[config.mk]
export PLATFORM = asap7
export DESIGN_NAME = display_arbiter_flat
export DESIGN_NICKNAME = d
export VERILOG_FILES = /design/src/rtl/display_arbiter_if.sv /design/src/rtl/display_arbiter.sv /design/src/flat_wrapper.sv
export SDC_FILE = /design/constraint.sdc
export NUM_CORES = 1
export LEC_CHECK = 0
export ABC_AREA = 1
export BUFFER_PORTS_ARGS = -buffer_cell BUFx2_ASAP7_75t_R
export CAP_MARGIN = 20
export CELL_PAD_IN_SITES_DETAIL_PLACEMENT = 1
export CELL_PAD_IN_SITES_GLOBAL_PLACEMENT = 2
export CORE_ASPECT_RATIO = 1.4
export CORE_MARGIN = 2.5
export CORE_UTILIZATION = 34
export CORNER = BC
export CTS_CLUSTER_SIZE = 16
export DETAILED_ROUTE_END_ITERATION = 10
export GPL_TIMING_DRIVEN = 0
export PLACE_DENSITY_LB_ADDON = 0.1
export SETUP_SLACK_MARGIN = 40.0
export SYNTH_ARGS = -nofsm -noshare
export SYNTH_HDL_FRONTEND = slang
export SYNTH_SLANG_ARGS = --single-unit
[constraint.sdc]
# times in ps, capacitances in fF
create_clock -name clk256 -period 500 [get_ports clk256]
set_input_delay 25 -clock clk256 [delete_from_list [all_inputs] [get_ports clk256]]
set_output_delay 25 -clock clk256 [all_outputs]
set_load 5 [all_outputs]
[src/rtl/display_arbiter_if.sv]
// Display arbiter bus: user/clock inputs toward the arbiter and the registered 7-seg word, mask and owner back out.
interface display_arbiter_if;
  logic        one_second;
  logic        key_valid;
  logic [15:0] key_buffer;
  logic        load_done;
  logic        show_alarm;
  logic        alarm_ring;
  logic [15:0] current_time;
  logic [15:0] alarm_time;
  logic [15:0] display_word;
  logic [3:0]  display_mask;
  logic [1:0]  source;
  logic        entry_timeout;

  modport master (
    output one_second, key_valid, key_buffer, load_done, show_alarm,
           alarm_ring, current_time, alarm_time,
    input  display_word, display_mask, source, entry_timeout
  );

  modport slave (
    input  one_second, key_valid, key_buffer, load_done, show_alarm,
           alarm_ring, current_time, alarm_time,
    output display_word, display_mask, source, entry_timeout
  );
endinterface

[src/rtl/display_arbiter.sv]
// Picks which word owns the 7-seg display (time, key entry, alarm, ringing blink).
// All outputs registered, 1-cycle latency from sampled inputs; no backpressure, every input acted on the cycle it arrives.
module display_arbiter #(
  parameter int TIMEOUT_SEC = 10
) (
  input logic              clk256,
  input logic              reset,
  display_arbiter_if.slave bus
);

  localparam int IDLE_W = $clog2(TIMEOUT_SEC + 1);
  localparam logic [IDLE_W-1:0] IDLE_LAST = IDLE_W'(TIMEOUT_SEC - 1);

  typedef enum logic [1:0] {
    ST_TIME  = 2'b00,
    ST_KEY   = 2'b01,
    ST_ALARM = 2'b10,
    ST_RING  = 2'b11
  } state_t;

  state_t            state_q, state_d;
  logic [IDLE_W-1:0] idle_q, idle_d;
  logic [2:0]        digits_q, digits_d;
  logic [7:0]        blink_q, blink_d;
  logic [15:0]       display_word_q, display_word_d;
  logic [3:0]        display_mask_q, display_mask_d;
  logic              entry_timeout_q, entry_timeout_d;

  always_comb begin
    state_d         = ST_TIME;
    entry_timeout_d = 1'b0;
    idle_d          = '0;
    digits_d        = '0;
    blink_d         = '0;
    display_word_d  = bus.current_time;
    display_mask_d  = 4'b1111;

    // load_done beats both a new digit and an expiring idle timer
    if (state_q == ST_KEY) begin
      if (bus.load_done) begin
        state_d = ST_TIME;
      end else if (bus.key_valid) begin
        state_d = ST_KEY;
      end else if (bus.one_second && idle_q == IDLE_LAST) begin
        state_d         = ST_TIME;
        entry_timeout_d = 1'b1;
      end else begin
        state_d = ST_KEY;
      end
    end else if (bus.key_valid) begin
      state_d = ST_KEY;
    end else if (bus.alarm_ring) begin
      state_d = ST_RING;
    end else if (bus.show_alarm) begin
      state_d = ST_ALARM;
    end else begin
      state_d = ST_TIME;
    end

    case (state_d)
      ST_KEY: begin
        if (state_q != ST_KEY) begin
          idle_d   = '0;
          digits_d = 3'd1;
        end else begin
          if (bus.key_valid) begin
            idle_d   = '0;
            digits_d = (digits_q == 3'd4) ? digits_q : digits_q + 3'd1;
          end else begin
            idle_d   = bus.one_second ? idle_q + 1'b1 : idle_q;
            digits_d = digits_q;
          end
        end
        display_word_d = bus.key_buffer;
        case (digits_d)
          3'd1:    display_mask_d = 4'b0001;
          3'd2:    display_mask_d = 4'b0011;
          3'd3:    display_mask_d = 4'b0111;
          3'd4:    display_mask_d = 4'b1111;
          default: display_mask_d = 4'b0000;
        endcase
      end
      ST_ALARM: display_word_d = bus.alarm_time;
      ST_RING: begin
        blink_d        = (state_q == ST_RING) ? blink_q + 8'd1 : 8'd0;
        display_mask_d = blink_d[7] ? 4'b0000 : 4'b1111;
      end
      default: ;
    endcase
  end

  always_ff @(posedge clk256) begin
    if (reset) begin
      state_q         <= ST_TIME;
      idle_q          <= '0;
      digits_q        <= '0;
      blink_q         <= '0;
      display_word_q  <= 16'h0000;
      display_mask_q  <= 4'b1111;
      entry_timeout_q <= 1'b0;
    end else begin
      state_q         <= state_d;
      idle_q          <= idle_d;
      digits_q        <= digits_d;
      blink_q         <= blink_d;
      display_word_q  <= display_word_d;
      display_mask_q  <= display_mask_d;
      entry_timeout_q <= entry_timeout_d;
    end
  end

  assign bus.display_word  = display_word_q;
  assign bus.display_mask  = display_mask_q;
  assign bus.source        = state_q;
  assign bus.entry_timeout = entry_timeout_q;

endmodule

[src/flat_wrapper.sv]
// flat-port wrapper written by rule: the top's interface ports become plain ports
module display_arbiter_flat 
#(
  parameter int TIMEOUT_SEC = 10
)
  (clk256, reset, bus_one_second, bus_key_valid, bus_key_buffer, bus_load_done, bus_show_alarm, bus_alarm_ring, bus_current_time, bus_alarm_time, bus_display_word, bus_display_mask, bus_source, bus_entry_timeout);
  display_arbiter_if bus_i ();
  input logic clk256;
  input logic reset;
  input wire logic [$bits(bus_i.one_second)-1:0] bus_one_second;
  input wire logic [$bits(bus_i.key_valid)-1:0] bus_key_valid;
  input wire logic [$bits(bus_i.key_buffer)-1:0] bus_key_buffer;
  input wire logic [$bits(bus_i.load_done)-1:0] bus_load_done;
  input wire logic [$bits(bus_i.show_alarm)-1:0] bus_show_alarm;
  input wire logic [$bits(bus_i.alarm_ring)-1:0] bus_alarm_ring;
  input wire logic [$bits(bus_i.current_time)-1:0] bus_current_time;
  input wire logic [$bits(bus_i.alarm_time)-1:0] bus_alarm_time;
  output wire logic [$bits(bus_i.display_word)-1:0] bus_display_word;
  output wire logic [$bits(bus_i.display_mask)-1:0] bus_display_mask;
  output wire logic [$bits(bus_i.source)-1:0] bus_source;
  output wire logic [$bits(bus_i.entry_timeout)-1:0] bus_entry_timeout;
  assign bus_i.one_second = bus_one_second;
  assign bus_i.key_valid = bus_key_valid;
  assign bus_i.key_buffer = bus_key_buffer;
  assign bus_i.load_done = bus_load_done;
  assign bus_i.show_alarm = bus_show_alarm;
  assign bus_i.alarm_ring = bus_alarm_ring;
  assign bus_i.current_time = bus_current_time;
  assign bus_i.alarm_time = bus_alarm_time;
  assign bus_display_word = bus_i.display_word;
  assign bus_display_mask = bus_i.display_mask;
  assign bus_source = bus_i.source;
  assign bus_entry_timeout = bus_i.entry_timeout;
  display_arbiter #(.TIMEOUT_SEC(TIMEOUT_SEC)) u_core (.clk256(clk256), .reset(reset), .bus(bus_i));
endmodule
Yosys cells after proc, flatten, opt, wreduce, memory -nomap -nowiden
Index checks and enable logic that the tools add are counted.
{"block": "op_classes", "n_eq_ne": 12, "n_addsub": 3, "mux": 17, "shifts": 0, "n_lt_le_gt_ge": 0, "reduce_logical": 6, "n_div": 0, "bitwise": 4, "n_mul": 0}
{"operator": "16-bit case mux with 2 select lines", "n": 1}
{"operator": "4-bit case mux with 4 select lines", "n": 1}
{"operator": "2-bit 2-to-1 mux", "n": 6}
{"operator": "3-bit 2-to-1 mux", "n": 4}
{"operator": "8-bit by 1-bit adder with 8-bit output, second input constant", "n": 1}
{"operator": "8-bit 2-to-1 mux", "n": 1}
{"operator": "4-bit case mux with 2 select lines", "n": 1}
{"operator": "4-bit OR reduction", "n": 2}
{"operator": "2-bit equality test, second input constant", "n": 3}
{"operator": "3-bit by 2-bit equality test with 1-bit output, second input constant", "n": 2}
{"operator": "3-bit equality test, second input constant", "n": 2}
{"operator": "4-bit by 1-bit adder with 4-bit output, second input constant", "n": 1}
{"operator": "2-bit by 1-bit equality test with 1-bit output, second input constant", "n": 2}
{"operator": "4-bit equality test, second input constant", "n": 1}
{"operator": "4-bit 2-to-1 mux", "n": 1}
{"operator": "1-bit NOT", "n": 4}
{"operator": "2-bit OR reduction", "n": 2}
{"operator": "3-bit by 1-bit adder with 3-bit output, second input constant", "n": 1}
{"operator": "3-bit by 1-bit equality test with 1-bit output, second input constant", "n": 1}
{"operator": "3-bit OR reduction", "n": 1}
{"operator": "1-bit 2-to-1 mux", "n": 2}
{"operator": "2-bit by 1-bit != test with 1-bit output, second input constant", "n": 1}
{"operator": "1-bit logical AND", "n": 1}
{"block": "word_totals", "mem_bits_ro": 0, "latch_bits": 0, "in_bits": 55, "word_cells": 50, "memories": 0, "ramBits": 0, "register_bits": 38}

Longest topological paths before layout
Gate-level depths: netlist of run 1.
{"block": "logic_depth", "ltp_word": 11, "mapped_depth": 10, "ltp_nobuf": 9}

Worst setup path after synthesis of run 1
No wires, ideal clock.
{"block": "synth_timing", "path_kind": "flip-flop to flip-flop", "start": "reg u_core.state_q[0], in the netlist u_core.bus.source[0]", "end": "reg u_core.display_mask_q[0], in the netlist u_core.bus.display_mask[0]", "setup_ps": 15.3, "period_less_slack_ps": 205.7, "path_buffers": 1, "slack_ps": 294.3, "stages_incl_launch_ff": 11, "arrival_time_ps": 190.4, "cell_sequence": "DFFHQNx1 INVx3 NAND2x2 NOR2x2 OAI21x1 NAND2x2 BUFx6f OAI21x1 NOR2x1 NOR2x1 NAND2x2"}
{"block": "synth_via", "elab_chain_len": 6}
{"element": "from (decl)", "line_no": "display_arbiter.sv:21", "source": "state_t state_q, state_d;"}
{"element": "from (signal assigned)", "line_no": "display_arbiter.sv:102", "source": "state_q <= state_d;"}
{"element": "2-bit by 1-bit != test with 1-bit output", "line_no": "display_arbiter.sv:62", "source": "if (state_q != ST_KEY) begin"}
{"element": "3-bit 2-to-1 mux", "line_no": "display_arbiter.sv:62"}
{"element": "3-bit 2-to-1 mux", "line_no": "display_arbiter.sv:60", "source": "case (state_d)"}
{"element": "3-bit equality test, or another cell as far along", "line_no": "display_arbiter.sv:75", "source": "case (digits_d)"}
{"element": "4-bit case mux with 4 select lines", "line_no": "display_arbiter.sv:75"}
{"element": "4-bit case mux with 2 select lines *", "line_no": "display_arbiter.sv:60"}
{"element": "to (signal assigned)", "line_no": "display_arbiter.sv:107", "source": "display_mask_q <= display_mask_d;"}
{"element": "to (decl)", "line_no": "display_arbiter.sv:26", "source": "logic [3:0] display_mask_q, display_mask_d;"}
Every way passes the cells marked *; elsewhere a longest branch is shown, timed or not. The select of a mux whose other input is x is not followed.
A chain may end at the register's enable or synchronous reset.

Final worst setup path of run 1
Ends and elaborated chain as after synthesis.

==> flow_summary_export.csv, run 1 <==
group,metric,value,unit
yosys,ys_types,25,
sta,skew,2.39,ps
route,vias,2151,
route,drtIter0Drc,14,
critical_path,crit_type,"reg2reg",
route,wirelength,707,um
power_and_ir_drop,power.share.clock,28.4,%
grt,grt_max_degree,12,
sta,slew_headroom,79.3,%
sta,fin_crit,206,ps
yosys,yosys.area_share.xor_xnor,4.15,%
yosys,synth-simple-area-share,32.7,%
route,wire_per_inst,1.63,um
sta,setup_viol,0,
yosys,netlist_instances,254,
sta,rsz0062_at_grt,"no",
hold_path,hold_path.class,"in2reg",
floorplanning,top_level_ports,78,
critical_path,crit_arrival,239,ps
yosys,netlist_area,30.9,sq um
placement,gp_congestion,0.508,
placement,hpwl,615,um
yosys,synth_compound_gate_area_share,16.0,%
cts,clk_pin_slew,17,ps
sta,finalHoldViolCount,0,
power_and_ir_drop,intPower,0.203,mW
placement,place_area,38.8,sq um
critical_path,cpMostUsedCell,"NAND2x2",
grt,grt_pass1_wl,1120,um
power_and_ir_drop,switching_share,30.2,%
critical_path,slowest_delay,52,ps
sta,setup_ws,294,ps
finish,drive_above_1_share,44.5,%
power_and_ir_drop,vdd_drop_max,1550,uV
sta,slew_violations,0,
sta,fin_tns_setup,0,ps
floorplanning,num_rows,41,
cts,h-tree-depth,2,
cts,cts_tree,"done",
yosys,ys_ff_latch,38,
placement,portBuffers,75,
sta,max_freq,4.86,GHz
power_and_ir_drop,seqPwrFrac,43.1,%
hold_path,worstHoldStart,"reset",
power_and_ir_drop,total_power,0.292,mW
floorplanning,initial_core_util,34.9,%
finish,final_area,40.9,sq um
route,viasPerCell,4.94,
route,drtAntennaViolNets,0,
grt,grt_remaining_overflow,0,
critical_path,endpoint_kind,"flip-flop",
power_and_ir_drop,combPwrFrac,28.5,%
power_and_ir_drop,netSwitchingPower,0.0881,mW
yosys,synth_warnings,1,
critical_path,timing.critical_path.cells,"INVx3 -> NAND2x2 -> NOR2x2 -> OAI21x1 -> NAND2x2 -> BUFx6f -> OAI21x1 -> NOR2x1 -> NOR2x1 -> NAND2x2",
critical_path,r2r_setup_slack,294,ps
finish,diodes,0,
power_and_ir_drop,p_per_area,7140,nW/um^2
sta,worst_slew_pin_slew,66.3,ps
critical_path,worstSetupStartpointType,"flip-flop",
yosys,ys_seq_area_share,35.9,%
status,status,"finished clean",
floorplanning,chipHeight,16.3,um
cts,numCtsBuffers,5,
yosys,synth_comb_area_leader,"simple AND/OR/NAND/NOR gates",
run,maxCapViolations,0,
critical_path,r2r_end,"u_core.bus.display_mask[0]",
critical_path,r2r_cells,10,
power_and_ir_drop,p_leak,24.0,nW
placement,place_ws,290,ps
yosys,syn_avg_cell_area,0.122,sq um
grt,groute.usage.overall,4.27,%
finish,fillers,653,
critical_path,crit_end,"u_core.bus.display_mask[0]",
finish,area_growth,32.2,%
critical_path,cp_max_fo,10,
sta,whs,1.49,ps
cts,clockRootBuffer,"BUFx4",
critical_path,required,534,ps
finish,layout.nets,407,
critical_path,cpMaxStageDelayCell,"DFFHQNx1",
floorplanning,dieWidth,13.1,um
floorplanning,core,88.5,sq um
sta,finalCritPeriodShare,41.1,%
critical_path,crit_path_start,"u_core.bus.source[0]",
yosys,synthAdderAreaFrac,0,%
cts,postCtsSetupBuffers,0,
yosys,syn_nets,309,
critical_path,r2r-start,"u_core.bus.source[0]",
cts,clock_latency,42,ps
route,drc_errors,0,
cts,cts.sinks,38,
cts,cts.path.max_buffers,2,
route,drt-pass1-iter-count,2,
floorplanning,die_area,213,sq um
grt,first_global_vias,2297,
final cells by class:
class                   instances  area [sq um]  share of cell area (%)
inverters                      56          2.51                    6.14
flip-flops and latches         38          11.1                    27.1
plain buffers                   8          1.01                    2.46
multi-input cells             152          16.3                    39.9
well taps                      82          2.39                    5.85
clock buffers                   8         0.933                    2.28
repair buffers                 91          6.63                    16.2
cells in the mapped netlist (all sizes together):
library cell / instances / share of area (%)
DFFHQN: 38 / 36
OA21: 18 / 5.9
OAI21: 7 / 2.6
XNOR2: 3 / 1.6
NAND3: 5 / 2.6
XOR2: 5 / 2.6
NOR3: 2 / 1.0
OR2: 1 / 0.28
AND4: 1 / 0.33
AOI21: 17 / 6.4
AND3: 9 / 2.5
AND2: 4 / 1.1
OR4: 1 / 0.38
BUF: 8 / 3.3
NAND2: 51 / 17
INV: 56 / 8.1
NOR2: 25 / 7.5
OA211: 1 / 0.38
AO21: 2 / 0.57
worst min-delay path by stage:
stage,to,slack (ps),depth (start not counted)
global placement,u_core.bus.display_word[4],43,3
finish,u_core.bus.display_word[4],1,2
floorplan,u_core.bus.display_word[5],28,2
detailed placement,u_core.bus.display_word[14],43,3
CTS,u_core.bus.display_word[15],0.8,2
global route,u_core.bus.display_word[3],0.7,2
layer usage:
metal  track usage (%)  up-vias  wire length, um
M7                   0        -                0
M6                   0        0                0
M5                3.23        0               78
M4                3.51       43               94
M3                7.91      101              313
M2                6.60     1048              221
M1                   -      959                -
what timing repair did:
action	4_1_cts	5_1_grt
gates resized for setup	0	0
hold buffers	16	0
setup endpoints to repair	0	0
hold endpoints to repair	16	0
critical path, delay by kind of cell (launching register included):
family          cells  cell delay [ps]
simple gates        6               75
flops               1               52
compound gates      2               34
buf+inv             2               32
logic make-up (layout without fill, tap and decap cells):
logic type      Yosys count  after routing
compound gates           45             45
flops                    38             38
simple gates             99             99
xor+xnor                  8              8
buf+inv                  64            163
flip-flops by register name (all words and copies together), names as in the netlist:
name / count
u_core.blink_q: 8
u_core.bus.display_word: 16
u_core.idle_q: 4
u_core.digits_q: 3
u_core.bus.source: 2
u_core.bus.display_mask: 4
u_core.bus.entry_timeout: 1
through the flow:
stage	utilization, %	std cells
after floorplan	-	254
after global placement	43.8	411
after detailed placement	43.8	411
after CTS	46.2	435
after global routing	46.2	435
final	46.2	435
power by group through the flow:
stage | clock [mW] | sequential [mW] | combinational [mW]
final | 0.0828 | 0.126 | 0.0831
after global routing | 0.0883 | 0.126 | 0.0879
after CTS | 0.0848 | 0.126 | 0.0847
after detailed placement | 0 | 0.130 | 0.0818
after global placement | 0 | 0.130 | 0.0814
after floorplan | 0 | 0.129 | 0.0589
placed cells by master, fill, tap and decap left out:
master	instances
AO21x1	2
NAND3x1	5
AND4x1	1
OA211x2	1
INVx3	2
DFFHQNx1	38
AND3x1	9
BUFx3	1
AOI21x1	17
OR2x2	1
XOR2x2	5
BUFx6f	3
AND2x2	4
OA21x2	18
BUFx12f	1
BUFx4	5
BUFx12	1
INVx1	54
NOR2x2	2
BUFx2	95
XNOR2x2	3
NAND2x2	13
NOR2x1	23
OAI21x1	7
BUFx4f	1
OR4x2	1
NAND2x1	38
NOR3x1	2
No activity file was read; power rests on OpenSTA's default activity.
==> run 2, diff against run 1 <==
Settings changed: CORE_UTILIZATION 34 to 31.
Clock period 500 ps to 190 ps, I/O delays scaled along.
==> flow_summary_export.csv, run 2 (synthesis gave the netlist of run 1 again) <==
group,metric,value,unit
critical_path,crit_path_start,"u_core.bus.source[0]",
placement,gp_congestion,0.508,
critical_path,required,223,ps
cts,clock_latency,42,ps
route,drc_errors,0,
finish,layout.nets,491,
sta,setup_viol,0,
critical_path,worstSetupStartpointType,"flip-flop",
finish,diodes,0,
cts,cts_tree,"done",
power_and_ir_drop,p_per_area,16800,nW/um^2
cts,cts.path.max_buffers,2,
floorplanning,num_rows,43,
finish,drive_above_1_share,57.7,%
floorplanning,top_level_ports,78,
cts,cts.sinks,38,
grt,use_m2,7.18,%
power_and_ir_drop,intPower,0.565,mW
power_and_ir_drop,total_power,0.818,mW
power_and_ir_drop,seqPwrFrac,40.4,%
placement,hpwl,620,um
cts,clockRootBuffer,"BUFx4",
grt,grt_use_m3,9.88,%
finish,final_cell_mix,"BUFx2 (149), INVx1 (53), DFFHQNx1 (36)",
route,drt-pass1-iter-count,3,
floorplanning,dieWidth,13.4,um
critical_path,endpoint_kind,"flip-flop",
finish,final_common_cell,"BUFx2",
critical_path,cp_max_fo,5,
run,maxCapViolations,0,
sta,rsz0062_at_grt,"yes",
placement,portBuffers,75,
sta,worst_slew_pin_slew,49.2,ps
floorplanning,core,97.2,sq um
power_and_ir_drop,switching_share,30.9,%
grt,use_m4,3.61,%
sta,max_freq,5.52,GHz
cts,clk_pin_slew,17,ps
floorplanning,die_area,226,sq um
finish,area_growth,57.4,%
finish,largest_reg_flops,16,
route,viasPerCell,4.80,
status,status,"finished clean",
route,wirelength,845,um
hold_path,worstHoldStart,"bus_one_second",
route,vias,2513,
route,drtIter0Drc,19,
cts,numCtsBuffers,5,
route,wire_per_inst,1.62,um
critical_path,crit_type,"reg2reg",
power_and_ir_drop,netSwitchingPower,0.253,mW
critical_path,crit_arrival,214,ps
hold_path,hold_path.class,"in2reg",
sta,fin_tns_setup,0,ps
grt,grt_max_degree,12,
sta,skew,2.04,ps
grt,first_global_vias,2731,
placement,place_ws,-19.4,ps
power_and_ir_drop,power.share.clock,24.9,%
grt,top_usage_layer,"M3",
critical_path,r2r-start,"u_core.bus.source[0]",
power_and_ir_drop,vdd_drop_max,4620,uV
floorplanning,initial_core_util,31.8,%
sta,finalHoldViolCount,0,
sta,slew_headroom,84.6,%
route,drtAntennaViolNets,0,
grt,grt_remaining_overflow,0,
finish,utilization,50.1,%
floorplanning,chipHeight,16.8,um
sta,slew_violations,0,
grt,grt_pass1_wl,1330,um
sta,whs,0.837,ps
power_and_ir_drop,p_leak,30.8,nW
power_and_ir_drop,combPwrFrac,34.7,%
cts,h-tree-depth,2,
sta,fin_crit,181,ps
sta,finalCritPeriodShare,95.4,%
sta,setup_ws,8.71,ps
grt,groute.usage.overall,4.73,%
## run 2: cell count changes in the layout (fill, tap and decap cells not counted), moves of 3 or more
cell     previous run  this run
BUFx3               1        24
NAND2x2            13        20
BUFx6f              3         6
BUFx4f              1         4
NAND2x1            38        31
BUFx2              95       149
## run 2: area by class of cell
cell class / instances / area [sq um]
inverters: 56 / 2.52
fillers: 747 / 48.5
clock buffers: 8 / 0.860
well taps: 86 / 2.51
plain buffers: 8 / 1.08
multi-input cells: 152 / 16.9
repair buffers: 175 / 13.7
flip-flops and latches: 38 / 11.1
## run 2: metal layers
metal | up-vias | wire (um) | part of all wire, %
M4 | 43 | 105 | 12
M1 | 1126 | - | -
M7 | - | 0 | 0
M2 | 1249 | 253 | 30
M5 | 0 | 61 | 7.2
M6 | 0 | 0 | 0
M3 | 95 | 424 | 50
## run 2: repair_timing
action	in CTS	in global routing
hold buffers	72	0
setup endpoints to repair	35	36
cloned	2	0
setup buffers	17	9
pin swaps	14	17
gates resized for setup	8	15
endpoints found under the hold margin	20	0
## run 2: worst max-delay path, cell delays in order, from the launching register on
cell      delay, ps
DFFHQNx2         49
INVx3            10
NAND2x2           8
NOR2x2           10
OAI21x1          18
NAND2x2          19
BUFx6f           18
OAI21x1           9
NOR2x1            9
NOR2x1           13
NAND2x2           9
## run 2: path summary, 6_finish.rpt
path	end	slack, ps	depth (start not counted)
max	u_core.bus.display_mask[0]	9	10
max reg2reg	u_core.bus.display_mask[0]	9	10
min reg2reg	u_core.idle_q[0]	54	3
min	u_core.idle_q[0]	0.8	4
## run 2: metrics by stage
stage          instance area, sq um  instances
6_report                       48.6        523
5_1_grt                        48.6        523
4_1_cts                        47.1        514
3_5_place_dp                   39.0        415
3_3_place_gp                   39.0        415
2_1_floorplan                  31.1        254
## run 2: power groups by stage
stage	clock network [mW]	registers (mW)	logic, mW
after global routing	0.217	0.331	0.298
after floorplan	0	0.341	0.156
final	0.204	0.330	0.284
after global placement	0	0.342	0.216
after detailed placement	0	0.342	0.217
after CTS	0.209	0.330	0.272
==> run 3, diff against run 2 <==
Settings changed: MAX_ROUTING_LAYER from default to M5.
==> flow_summary_export.csv, run 3 (synthesis gave the netlist of run 1 again) <==
group,metric,value,unit
status,status,"finished clean",
finish,diodes,0,
critical_path,cpLargestDelayFamily,"flip-flops",
cts,cts.path.max_buffers,2,
critical_path,r2r_setup_slack,8,ps
critical_path,cp_max_fo,4,
finish,layoutNonFillerInstCount,519,
cts,clockRootBuffer,"BUFx4",
grt,groute.usage.overall,6.15,%
cts,numCtsBuffers,5,
run,maxCapViolations,0,
placement,hpwl,620,um
floorplanning,dieWidth,13.4,um
route,wire_per_inst,1.63,um
sta,rsz0062_at_grt,"yes",
sta,fin_tns_setup,0,ps
route,wirelength,847,um
sta,finalCritPeriodShare,96.1,%
hold_path,worstHoldStart,"bus_current_time[6]",
cts,h-tree-depth,2,
cts,clock_latency,42,ps
route,drc_errors,0,
hold_path,hold_path.class,"in2reg",
finish,final_area,48.2,sq um
sta,skew,2.01,ps
route,drtIter0Drc,18,
sta,slew_violations,0,
power_and_ir_drop,vdd_drop_max,4570,uV
floorplanning,chipHeight,16.8,um
route,drtAntennaViolNets,0,
finish,final_common_cell,"BUFx2",
critical_path,crit_type,"reg2reg",
floorplanning,top_level_ports,78,
grt,grt_max_degree,12,
cts,cts.sinks,38,
critical_path,endpoint_kind,"flip-flop",
hold_path,min_delay_worst_endpoint,"u_core.bus.display_word[6]",
critical_path,worstSetupStartpointType,"flip-flop",
floorplanning,num_rows,43,
power_and_ir_drop,p_per_area,16900,nW/um^2
critical_path,r2r-start,"u_core.bus.source[1]",
cts,cts_tree,"done",
sta,max_freq,5.48,GHz
power_and_ir_drop,p_leak,30.4,nW
grt,grt_remaining_overflow,0,
sta,worst_slew_pin_slew,49.5,ps
sta,setup_viol,0,
finish,layout.nets,487,
sta,whs,3.02,ps
placement,place_area,39.0,sq um
placement,portBuffers,75,
critical_path,r2r_end,"u_core.bus.display_mask[3]",
finish,drive_above_1_share,57.3,%
critical_path,slowest_delay,52,ps
sta,fin_crit,182,ps
floorplanning,die_area,226,sq um
sta,slew_headroom,84.5,%
floorplanning,core,97.2,sq um
grt,first_global_vias,2732,
critical_path,timing.critical_path.cells,"NAND2x2 -> BUFx3 -> BUFx4f -> OA211x2 -> AND2x2 -> OAI21x1 -> NAND2x1",
finish,area_growth,56.2,%
finish,largest_reg_flops,16,
route,drt-pass1-iter-count,3,
route,viasPerCell,4.83,
critical_path,worst-path-buf-inv,2,
placement,dp.cells,415,
placement,gp_congestion,0.548,
critical_path,r2r_cells,7,
critical_path,cpMaxStageDelayCell,"DFFHQNx2",
sta,finalHoldViolCount,0,
cts,clk_pin_slew,17,ps
critical_path,crit_arrival,215,ps
finish,final_cell_mix,"BUFx2 (150), INVx1 (53), DFFHQNx1 (36)",
critical_path,required,222,ps
hold_path,whs_path_depth,5,
route,vias,2509,
grt,grt_pass1_wl,1330,um
floorplanning,initial_core_util,31.8,%
run 3: cell count changes in the layout (fill, tap and decap cells not counted):
| cell | delta |
|---|---|
| BUFx3 | -5 |
| BUFx2 | +1 |
| BUFx4f | +1 |
| BUFx6f | -1 |
run 3: worst max path at each step:
stage | slack (ps) | startpoint | endpoint | cells after the start
2_1_floorplan | -12 | u_core.bus.source[0] | u_core.bus.display_mask[0] | 10
3_3_place_gp | -19 | u_core.bus.source[1] | u_core.bus.display_word[13] | 8
3_5_place_dp | -20 | u_core.bus.source[1] | u_core.bus.display_word[12] | 8
4_1_cts | 8 | u_core.bus.source[0] | u_core.bus.display_mask[0] | 9
5_1_grt | 1 | u_core.bus.source[0] | u_core.bus.display_mask[0] | 10
6_report | 8 | u_core.bus.source[1] | u_core.bus.display_mask[3] | 7
run 3: power breakdown:
| part | switching, mW | total [mW] | leakage (nW) | internal (mW) |
|---|---|---|---|---|
| clock | 0.103 | 0.204 | 0.641 | 0.101 |
| sequential | 0.00673 | 0.330 | 6.15 | 0.324 |
| combinational | 0.143 | 0.280 | 23.6 | 0.137 |
run 3: through the flow:
stage	utilization [%]	worst slack (ps)	power, mW
2_1_floorplan	-	-12.2	0.497
3_3_place_gp	40.2	-18.7	0.557
3_5_place_dp	40.2	-19.5	0.558
4_1_cts	48.5	8.23	0.811
5_1_grt	49.6	1.49	0.842
6_report	49.6	7.50	0.814
run 3: what timing repair did:
| action | in CTS | in global routing |
|---|---|---|
| setup buffers | 17 | 5 |
| cloned | 2 | 0 |
| setup endpoints to repair | 35 | 36 |
| pin swaps | 14 | 14 |
| hold buffers | 72 | 0 |
| resized for setup | 8 | 13 |
| hold endpoints to repair | 20 | 0 |
run 3: layer usage:
layer	wire (um)	global-route usage, %
M7	0	-
M6	0	-
M5	68	2.60
M4	108	3.61
M3	423	9.93
M2	247	7.02
run 3: cell type report:
class	instances	area, sq um
Sequential cell	38	11.1
Inverter	56	2.52
Multi-Input combinational cell	152	16.9
Timing Repair Buffer	171	13.3
Clock buffer	8	0.860
Fill cell	746	48.9
Buffer	8	1.04
Tap cell	86	2.51
run 3: worst min-delay path, cell delays in order:
cell	delay, ps
BUFx2	10
BUFx2	12
BUFx2	13
NAND2x2	6
AOI21x1	6
